<file path="config.mk">
export PLATFORM = ihp-sg13g2
export DESIGN_NAME = cpu_run_ctrl
export DESIGN_NICKNAME = d
export VERILOG_FILES = /design/src/rtl/cpu_run_pkg.sv /design/src/rtl/rst_stretch.sv /design/src/rtl/cpu_run_ctrl.sv
export SDC_FILE = /design/constraint.sdc
export NUM_CORES = 1
export LEC_CHECK = 0
export BUFFER_PORTS_ARGS = -buffer_cell sg13g2_buf_2
export CAP_MARGIN = 0
export CORE_MARGIN = 24
export CORE_UTILIZATION = 50
export DETAILED_ROUTE_END_ITERATION = 10
export GPL_ROUTABILITY_DRIVEN = 1
export PLACE_DENSITY = 0.74
export SYNTH_ARGS = -nofsm -noshare
export SYNTH_HDL_FRONTEND = slang
export SYNTH_SLANG_ARGS = --single-unit
</file>
<file path="constraint.sdc">
create_clock -name clk -period 2.04 [get_ports clk]
set_clock_uncertainty 0.2 [all_clocks]
set_input_delay 0.102 -clock clk [delete_from_list [all_inputs] [get_ports clk]]
set_output_delay 0.102 -clock clk [all_outputs]
set_load 0.01 [all_outputs]
</file>
<file path="src/rtl/cpu_run_pkg.sv">
// Shared types and defaults for the processor run controller.
package cpu_run_pkg;

  // Controller states, encoded in the state register that all outputs decode from.
  typedef enum logic [2:0] {
    RST_HOLD,
    IDLE,
    RUN,
    STEP_WAIT,
    STEP_EXEC,
    DONE
  } run_state_t;

  // Default number of cycles the processor reset is held after the pin reset falls.
  localparam int unsigned DEF_RST_CYCLES = 4;

endpackage

</file>
<file path="src/rtl/rst_stretch.sv">
// Stretches the pin reset so the processor sees it for RST_CYCLES more cycles.
module rst_stretch
  import cpu_run_pkg::*;
#(
  parameter int unsigned RST_CYCLES = DEF_RST_CYCLES
) (
  input  logic clk,
  input  logic reset,
  output logic rst_o
);

  // One extra bit so RST_CYCLES=1 still yields a non-zero counter width.
  localparam int unsigned CW = $clog2(RST_CYCLES + 1);
  localparam logic [CW-1:0] LAST = CW'(RST_CYCLES - 1);

  logic [CW-1:0] hold_q;
  logic [CW-1:0] hold_d;

  // Count up after reset falls and park at the terminal value until the next reset.
  always_comb begin
    hold_d = hold_q;
    if (hold_q != LAST) begin
      hold_d = hold_q + 1'b1;
    end
  end

  // Hold counter register; cleared for as long as reset is high.
  always_ff @(posedge clk) begin
    if (reset) begin
      hold_q <= '0;
    end else begin
      hold_q <= hold_d;
    end
  end

  // Released in the cycle the counter sits at its terminal value with reset low.
  assign rst_o = reset | (hold_q != LAST);

endmodule

</file>
<file path="src/rtl/cpu_run_ctrl.sv">
// Sequences processor reset and a counted continuous or single-stepped run.
module cpu_run_ctrl
  import cpu_run_pkg::*;
#(
  parameter int unsigned RST_CYCLES = DEF_RST_CYCLES,
  parameter int unsigned CNT_W      = 16
) (
  input  logic             clk,
  input  logic             reset,
  input  logic             start,
  input  logic             mode_step,
  input  logic             step,
  input  logic [CNT_W-1:0] run_len,
  input  logic             halt_req,
  output logic             cpu_reset,
  output logic             cpu_en,
  output logic             busy,
  output logic             done,
  output logic [CNT_W-1:0] cycle_cnt
);

  run_state_t       state_q, state_d;
  logic [CNT_W-1:0] len_q, len_d;
  logic [CNT_W-1:0] cnt_q, cnt_d;
  logic             step_q, step_d;
  logic             hold_rst;
  logic             last_cycle;

  rst_stretch #(
    .RST_CYCLES(RST_CYCLES)
  ) u_rst_stretch (
    .clk  (clk),
    .reset(reset),
    .rst_o(hold_rst)
  );

  // A zero run length means free-run, so it never terminates on count.
  assign last_cycle = (len_q != '0) && (cnt_q == len_q - 1'b1);

  // Next-state and datapath updates for the run sequence.
  always_comb begin
    state_d = state_q;
    len_d   = len_q;
    step_d  = step_q;
    cnt_d   = cnt_q;
    case (state_q)
      RST_HOLD: begin
        if (!hold_rst) begin
          state_d = IDLE;
        end
      end
      IDLE: begin
        if (start) begin
          len_d   = run_len;
          step_d  = mode_step;
          cnt_d   = '0;
          state_d = mode_step ? STEP_WAIT : RUN;
        end
      end
      RUN: begin
        cnt_d = cnt_q + 1'b1;
        if (last_cycle || halt_req) begin
          state_d = DONE;
        end
      end
      STEP_WAIT: begin
        if (halt_req) begin
          state_d = DONE;
        end else if (step) begin
          state_d = STEP_EXEC;
        end
      end
      STEP_EXEC: begin
        cnt_d   = cnt_q + 1'b1;
        state_d = last_cycle ? DONE : STEP_WAIT;
      end
      DONE: begin
        state_d = IDLE;
      end
      default: begin
        state_d = RST_HOLD;
      end
    endcase
  end

  // State and run registers; reset aborts any run without a done pulse.
  always_ff @(posedge clk) begin
    if (reset) begin
      state_q <= RST_HOLD;
      len_q   <= '0;
      step_q  <= 1'b0;
      cnt_q   <= '0;
    end else begin
      state_q <= state_d;
      len_q   <= len_d;
      step_q  <= step_d;
      cnt_q   <= cnt_d;
    end
  end

  assign cpu_reset = (state_q == RST_HOLD);
  assign cpu_en    = (state_q == RUN) || (state_q == STEP_EXEC);
  assign busy      = (state_q == RUN) || (state_q == STEP_WAIT) || (state_q == STEP_EXEC);
  assign done      = (state_q == DONE);
  assign cycle_cnt = cnt_q;

endmodule

</file>
==> results of run 1 <==
==> power by group <==
part	switching [W]	internal [W]	total, W
clock	0.000169	0.000164	0.000334
sequential	0.0000159	0.00103	0.00104
combinational	0.0000948	0.0000907	0.000186
==> logic make-up after synthesis <==
kind of cell,after synthesis,synth area share
flip-flops,38,0.421
AO/OA/AOI/OAI,56,0.120
buffers and inverters,30,0.0435
AND/OR/NAND/NOR,156,0.329
other,1,0.00164
multiplexers,3,0.0127
XOR/XNOR,22,0.0722
==> final cells by class <==
cell class	instances	area, um^2
clock inverter	2	10.9
tie	38	276
clock buffer	9	131
inverter	17	94.3
multi-input combinational	237	2360
sequential	38	1860
timing repair buffer	78	831
fill	454	2930
==> flip-flops by register name, indices dropped and copies added (netlist names) <==
signal	count
len_q	16
cycle_cnt	16
u_rst_stretch.hold_q	3
state_q	3
==> worst register-to-register path, stage by stage (launching register included) <==
cell and delay [ps]:
dfrbpq_1 240, nor4_1 330, nand4_1 300, mux2_2 210, and4_1 140, nand4_1 150
o21ai_1 110
==> per-stage QoR <==
step / power [W] / area [um^2] / util / setup WS (ps)
3_5_place_dp: 0.00122 / 5080 / 0.598 / 297
5_1_grt: 0.00163 / 5560 / 0.655 / 109
4_1_cts: 0.00157 / 5560 / 0.655 / 277
3_3_place_gp: 0.00121 / 5080 / 0.598 / 335
2_1_floorplan: 0.00117 / 4690 / - / 488
6_report: 0.00156 / 5560 / 0.655 / 242
==> per-layer routing <==
layer	share of wire	vias to the layer above
Metal3	0.43	56
Metal2	0.53	996
Metal4	0.040	0
Metal5	0	-
Metal1	-	1281
==> placed cells by master, fill, tap and decap left out, types with 3 or more instances in the layout <==
| master | count |
|---|---|
| nand2_1 | 43 |
| buf_2 | 41 |
| dfrbpq_1 | 38 |
| tiehi | 38 |
| a21oi_1 | 34 |
| nor2_1 | 23 |
| dlygate4sd3_1 | 21 |
| inv_1 | 18 |
| buf_1 | 16 |
| xnor2_1 | 14 |
| o21ai_1 | 13 |
| nor4_1 | 12 |
| nand3_1 | 11 |
| nand4_1 | 9 |
| buf_4 | 9 |
| nor2b_1 | 8 |
| nand2b_1 | 8 |
| xor2_1 | 8 |
| and2_1 | 7 |
| nor3_1 | 7 |
| nand3b_1 | 7 |
| and4_1 | 6 |
| or3_1 | 5 |
| a22oi_1 | 5 |
| a21o_1 | 4 |
| or2_1 | 3 |
==> final timing paths <==
path                                  end  slack, ps  cells after the start
setup / recovery               state_q[0]        240                      6
hold / removal    u_rst_stretch.hold_q[2]        110                      2
setup reg to reg               state_q[0]        240                      6
hold reg to reg   u_rst_stretch.hold_q[2]        110                      2
==> timing repair <==
action                     CTS  global route
setup endpoints to repair    0             0
setup buffers                0             0
hold endpoints to repair    21             0
hold buffers                21             0
==> results.yml, run 1 <==
run_status:
  status: "complete, no violations"
pwr:
  leakagePower_nw: 207
  ir_drop_mv: 3.52
  power.density_mw_per_mm2: 281
yosys:
  yosysMostFrequentCell: "nand2_1"
  syn-cell-area_mm2: 0.00442
  yosys_warnings: 1
  synthTopCellsByArea: "dfrbpq_1 42%, nand2_1 7.1%, a21oi_1 7.0%, xnor2_1 4.6%, nor2_1 3.8%"
  syn_inst: 306
  synth_ff_type: "dfrbpq_1"
  synth_top_area_frac: 0.421
  ys_ff_latch: 38
  synth_common_cells: "43 x nand2_1, 38 x dfrbpq_1, 34 x a21oi_1"
  synth_cell_types: 32
  synth-seq-area-share: 0.421
  syn_avg_cell_area_um2: 14.4
  yosysTopAreaCell: "dfrbpq_1"
critical_path:
  worstPathCellList: "nor4_1, nand4_1, mux2_2, and4_1, nand4_1, o21ai_1"
  critPathMaxStageDelay_ps: 330
  startpoint: "len_q[2]"
  path_buf_inv: 0
  crit_family: "simple AND/OR/NAND/NOR gates"
  cp.arrival_ps: 1700
  cpMostUsedCell: "nand4_1"
  critical_path_required_ps: 1940
  cp-end-kind: "flop"
  critPathMaxFanout: 8
  path_class: "reg -> reg"
  critPathSlowestCell: "nor4_1"
  r2r_start: "len_q[2]"
  cp-start-kind: "flop"
floorplan:
  io_pins: 42
  initial_core_util: 0.521
  die_w_um: 142
  chipHeight_um: 142
  nWellTaps: 0
  core-area_mm2: 0.00849
  rows: 24
  die_area_mm2: 0.0202
drt:
  routedWlPerCell_um: 21.3
  drc: 0
  drt_wl_total_um: 8930
  antenna_left: 0
  metal3_length_um: 3880
  vias_per_cell: 5.57
  dr.pass1.iters: 4
  dr.first_iter.drc_count: 185
  metal4WireLength_um: 356
  wl_metal2_um: 4700
  vias: 2333
hold_path:
  worstHoldStart: "u_rst_stretch.hold_q[2]"
  holdCritPathClass: "reg -> reg"
clocking:
  path_clk_slew_ps: 40
  postCtsResizedCells: 0
  htreeDepth: 3
  clk_path_buf_depth: 2
  cts_root_buf: "buf_4"
  numClockSinks: 38
  clock_latency_ps: 230
  cts_tree: "done"
  cts_buffers: 9
global_route:
  grtUsagemetal3: 0.0984
  grt_pass1_wl_um: 14500
  grt_util_metal4: 0
  grt_pass1_vias: 2374
  grtUsageTotal: 0.0647
  antenna_found_initial: 0
  grt_max_degree: 9
  top_usage_layer: "Metal2"
  metal2_usage: 0.168
  grt_overflow: 0
placement:
  gp_congestion: 0.504
  port_buffers: 41
  dp_hpwl_um: 7000
  dpl.cell_count: 387
timing:
  max_slew_margin: 0.870
  drv_fanout: 0
  report.final.slew_viol_count: 0
  max_slew.worst_pin.slew_ps: 325
  hold_viol: 0
  setup_violations: 0
  whs_ps: 106
  min_period_over_period: 0.881
  finalSetupTns_ps: 0
  min_period_ps: 1800
  rsz0062_at_grt: "false"
  max_freq_mhz: 556
layout:
  syn_to_final_growth_pct: 25.9
  drive_above_1_share: 0.134
  stdcell_count: 419
  antenna_cells: 0
  final_net_count: 441
run:
  maxCapViolCount: 0
Power figures use the tool's default switching activity.
==> run 2: changes to the inputs <==
- PLACE_DENSITY: 0.74 -> 0.75
- SYNTH_HIERARCHICAL: default -> 1
==> run 2 against run 1 <==
  * First-iteration DRC count fell by 32%
  * Cell count fell by 6.7%
  * Sequential share of layout area rose by 1.4 points
  * Synthesized area fell by 6.1%
  * Sequential power barely moved
  * Non-clock buffer count did not move
==> results.yml, run 2 <==
critical_path:
  critPathSlowestCell: "nor3_1"
  worstPathCellList: "nor3_1, nand4_1, buf_1, xnor2_1, mux2_1, a21oi_1, nor4_2, a21o_1"
  path_class: "reg -> reg"
  critical_path_required_ps: 1960
  cp-end-kind: "flop"
  startpoint: "len_q[3]"
  r2r_start: "len_q[3]"
  cp.arrival_ps: 1750
  critPathMaxFanout: 7
  critPathMaxStageDelay_ps: 290
  cp-start-kind: "flop"
drt:
  routedWlPerCell_um: 21.6
  vias_per_cell: 5.47
  dr.pass1.iters: 4
  drc: 0
  vias: 2140
  highest-signal-layer: "Metal5"
  drt_wl_total_um: 8440
  dr.first_iter.drc_count: 125
  antenna_left: 0
  metal3_length_um: 3480
  metal4WireLength_um: 304
  wl_metal2_um: 4660
placement:
  dpl.cell_count: 355
  gp_congestion: 0.506
  port_buffers: 41
  dp_hpwl_um: 6410
  dpl_cell_area_mm2: 0.00481
timing:
  rsz0062_at_grt: "false"
  setup_violations: 0
  drv_fanout: 0
  finalSetupTns_ps: 0
  hold_viol: 0
  min_period_ps: 1830
  max_slew_margin: 0.877
  report.final.slew_viol_count: 0
  max_freq_mhz: 547
  max_slew.worst_pin.slew_ps: 307
  min_period_over_period: 0.896
global_route:
  grt_pass1_wl_um: 13500
  grt_overflow: 0
  antenna_found_initial: 0
  grt_pass1_vias: 2176
  grtUsageTotal: 0.0623
  grt_max_degree: 9
floorplan:
  nWellTaps: 0
  rows: 23
  chipHeight_um: 139
  die_w_um: 139
  io_pins: 42
  die_area_mm2: 0.0194
  initial_core_util: 0.527
  core-area_mm2: 0.00789
clocking:
  cts_buffers: 9
  path_clk_slew_ps: 40
  cts_tree: "done"
  htreeDepth: 3
  cts_root_buf: "buf_4"
  postCtsResizedCells: 0
  clk_path_buf_depth: 2
  clock_latency_ps: 240
  numClockSinks: 38
yosys:
  syn_inst: 273
  syn-cell-area_mm2: 0.00415
  synth_top_area_frac: 0.448
  yosysMostFrequentCell: "nand2_1"
  syn_avg_cell_area_um2: 15.2
  yosys_warnings: 4
  synth_cell_types: 31
  synth_common_cells: "40 x nand2_1, 38 x dfrbpq_1, 26 x a21oi_1"
  synthTopCellsByArea: "dfrbpq_1 45%, xnor2_1 7.7%, nand2_1 7.0%, a21oi_1 5.7%, nor2_1 4.0%"
  ys_ff_latch: 38
  synth-seq-area-share: 0.448
  yosysTopAreaCell: "dfrbpq_1"
  synth_ff_type: "dfrbpq_1"
hold_path:
  worstHoldStart: "start"
  holdCritPathClass: "in -> reg"
layout:
  antenna_cells: 0
  layout_commonest_cell: "buf_2"
  stdcell_count: 391
  drive_above_1_share: 0.143
  final_net_count: 413
  stdcell_area_mm2: 0.00535
  layout_common_cells: "41 x buf_2, 40 x nand2_1, 38 x dfrbpq_1, 38 x tiehi, 26 x a21oi_1"
  syn_to_final_growth_pct: 28.7
pwr:
  ir_drop_mv: 3.69
  power.density_mw_per_mm2: 285
  leakagePower_nw: 184
run_status:
  status: "complete, no violations"
run:
  maxCapViolCount: 0
==> run 2: timing repair <==
action / 4_1_cts / 5_1_grt
hold buffers: 23 / 0
endpoints found under the setup margin: 0 / 4
setup buffers: 0 / 2
endpoints found under the hold margin: 19 / 0
==> run 2: cells by family (layout without fill, tap and decap cells) <==
kind of cell / after synthesis / in the layout / share of synthesized area
xor gates and xnor gates: 30 / 30 / 0.105
AOI/OAI and AO/OA: 46 / 46 / 0.111
DFF: 38 / 38 / 0.448
and+or+nand+nor: 133 / 133 / 0.284
buffers and inverters: 21 / 103 / 0.0350
muxes: 3 / 3 / 0.0131
other: 2 / 38 / 0.00350
==> run 2: per-layer routing <==
metal,up-vias,track usage
Metal4,2,0.00356
Metal2,933,0.165
Metal5,-,0
Metal1,1152,-
Metal3,53,0.0896
==> run 2: worst max-delay path: cells and delay by family, from the launching register on <==
| family | cells | cell delay [ps] |
|---|---|---|
| AND/OR/NAND/NOR | 3 | 740 |
| AO/OA/AOI/OAI | 2 | 230 |
| XOR/XNOR | 1 | 80 |
| flip-flops | 1 | 220 |
| multiplexers | 1 | 110 |
| buffers and inverters | 1 | 140 |
==> run 2: final cells by class <==
type	count	area [um^2]
repair buffers	78	856
flip-flops and latches	38	1860
tie cells	38	276
clock inverters	2	10.9
clock buffers	9	131
inverters	14	78.0
multi-input cells	212	2130
fillers	403	2540
==> run 2: report_power, final <==
part           internal, W  switching (W)  total (W)
clock             0.000164       0.000177   0.000341
combinational    0.0000754      0.0000742   0.000150
sequential         0.00102      0.0000113    0.00103
total              0.00126       0.000262    0.00152
==> run 2: metrics by stage <==
step	total power [W]	hold slack (ps)	worst slack, ps	util
final	0.00152	58.5	211	0.678
after global routing	0.00159	57.0	58.1	0.678
after CTS	0.00153	46.0	122	0.675
after detailed placement	0.00117	75.3	137	0.609
after global placement	0.00117	74.6	156	0.609
after floorplan	0.00113	-45.3	357	-
==> run 2: path summary, 6_finish.rpt <==
kind         cells past startpoint                       to  slack, ps
max                              8               state_q[2]        210
min                              5                 len_q[0]         60
max reg2reg                      8               state_q[2]        210
min reg2reg                      2  u_rst_stretch/hold_q[2]        110
==> run 3: changes to the inputs <==
- BUFFER_PORTS_ARGS: -buffer_cell sg13g2_buf_2 -> default
- DONT_BUFFER_PORTS: default -> 1
- PLACE_DENSITY: 0.75 -> 0.69
- SYNTH_HIERARCHICAL: 1 -> default
==> run 3 against run 2 <==
  * Total power rose by 1.9%
  * Non-clock buffer count fell by 42
  * Critical path depth fell by 2
  * Via count rose by 5.2%
  * First-iteration DRC count rose by 0.80%
  * Sequential power barely moved
  * Cell area fell by 3.5%
  * Wire length rose by 8.9%
  * Sequential share of layout area rose by 1.3 points
  * Utilization fell by 7.0 points
==> results.yml, run 3 (synthesized netlist as in run 1, its figures left out) <==
hold_path:
  whs_path_depth: 5
  hold_end: "state_q[0]"
  holdCritPathClass: "in -> reg"
  worstHoldStart: "step"
pwr:
  leakagePower_nw: 222
  ir_drop_mv: 2.02
  power.density_mw_per_mm2: 301
critical_path:
  r2r_start: "len_q[2]"
  r2r_slack_ps: 220
  critical_path_required_ps: 1940
  critPathMaxFanout: 8
  path_buf_inv: 0
  cpMostUsedCell: "nand4_1"
  critPathMaxStageDelay_ps: 320
  cp.arrival_ps: 1710
  worstPathCellList: "nor4_1, nand4_1, mux2_2, and4_1, nand4_1, o21ai_1"
  path_class: "reg -> reg"
  critPathSlowestCell: "nor4_1"
  crit_family: "simple AND/OR/NAND/NOR gates"
  cp-end-kind: "flop"
  ff2ff_path_depth: 6
  cp-start-kind: "flop"
  reg2reg_to: "state_q[0]"
placement:
  port_buffers: 0
  dp_hpwl_um: 7060
  post-place-ws_ps: 236
  gp_congestion: 0.508
timing:
  whs_ps: 42.8
  finalSetupTns_ps: 0
  drv_fanout: 0
  min_period_ps: 1820
  fin_ws_ps: 224
  min_period_over_period: 0.890
  hold_viol: 0
  rsz0062_at_grt: "false"
  setup_violations: 0
  max_slew.worst_pin.slew_ps: 310
  report.final.slew_viol_count: 0
  max_freq_mhz: 551
  max_slew_margin: 0.876
drt:
  metal4WireLength_um: 325
  vias: 2252
  drt_wl_total_um: 9200
  vias_per_cell: 5.97
  metal3_length_um: 3980
  dr.first_iter.drc_count: 126
  antenna_left: 0
  wl_metal2_um: 4890
  routedWlPerCell_um: 24.4
  drc: 0
  dr.pass1.iters: 4
floorplan:
  core-area_mm2: 0.00849
  chipHeight_um: 142
  die_area_mm2: 0.0202
  die_w_um: 142
  io_pins: 42
  nWellTaps: 0
  initial_core_util: 0.521
  rows: 24
layout:
  regArea_mm2: 0.00186
  layout_common_cells: "43 x nand2_1, 38 x dfrbpq_1, 38 x tiehi"
  antenna_cells: 0
  multi_input_area_mm2: 0.00236
  drive_above_1_share: 0.0398
  fill_cells: 487
  final_net_count: 399
  syn_to_final_growth_pct: 16.7
  layout_commonest_cell: "nand2_1"
clocking:
  cts_root_buf: "buf_4"
  cts_tree: "done"
  clock_latency_ps: 220
  cts_buffers: 9
  hold_buffers: 18
  path_clk_slew_ps: 40
  clk_path_buf_depth: 2
  postCtsResizedCells: 0
  postCtsSetupBuffers: 0
  htreeDepth: 3
  numClockSinks: 38
global_route:
  grt_overflow: 0
  grtUsageTotal: 0.0650
  grt_pass1_vias: 2262
  antenna_found_initial: 0
  grt_max_degree: 26
  grt_pass1_wl_um: 14400
run_status:
  status: "complete, no violations"
run:
  maxCapViolCount: 0
run 3: cell count changes in the layout (fill, tap and decap cells not counted), moves of 4 or more:
cell           delta
a21oi_1           +8
a221oi_1          -4
and2_1            -6
and4_1            +6
buf_1             +5
buf_2            -41
dlygate4sd3_1     -5
nand3b_1          +5
nand4_1           +4
nor4_1            +6
o21ai_1           +4
xnor2_1           -8
run 3: cell type report:
type | instances | area share
inverter | 17 | 0.0183
sequential | 38 | 0.361
timing repair buffer | 36 | 0.0823
clock buffer | 9 | 0.0253
multi-input combinational | 237 | 0.458
tie | 38 | 0.0535
clock inverter | 2 | 0.00211
run 3: worst max-delay path by stage:
stage / start / end / cells after the start
5_1_grt: len_q[2] / state_q[0] / 6
3_5_place_dp: len_q[2] / state_q[0] / 6
3_3_place_gp: len_q[2] / state_q[0] / 6
2_1_floorplan: len_q[3] / state_q[0] / 6
6_report: len_q[2] / state_q[0] / 6
4_1_cts: len_q[2] / state_q[0] / 6
run 3: where the power goes:
| part | switching, W | total (W) | internal (W) |
|---|---|---|---|
| logic | 0.0000949 | 0.000172 | 0.0000767 |
| clock network | 0.000173 | 0.000338 | 0.000165 |
| registers | 0.0000154 | 0.00104 | 0.00103 |
| total | 0.000284 | 0.00155 | 0.00127 |
run 3: per-stage QoR:
stage               instance area, um^2  utilization  cells  total power, W
detailed placement                 4690        0.553    344         0.00120
global route                       5160        0.607    377         0.00162
floorplan                          4690            -    343         0.00117
global placement                   4690        0.553    344         0.00119
CTS                                5130        0.604    373         0.00156
finish                             5160        0.607    377         0.00155
run 3: metal layers:
metal / GRT usage / share of wire / vias up
Metal5: 0 / 0 / -
Metal4: 0.00233 / 0.035 / 0
Metal3: 0.0991 / 0.43 / 32
Metal2: 0.167 / 0.53 / 1029
Metal1: - / - / 1191
run 3: worst register-to-register path, stage by stage (launching register included):
cell      delay (ps)
dfrbpq_1         240
nor4_1           320
nand4_1          300
mux2_2           210
and4_1           150
nand4_1          160
o21ai_1          110
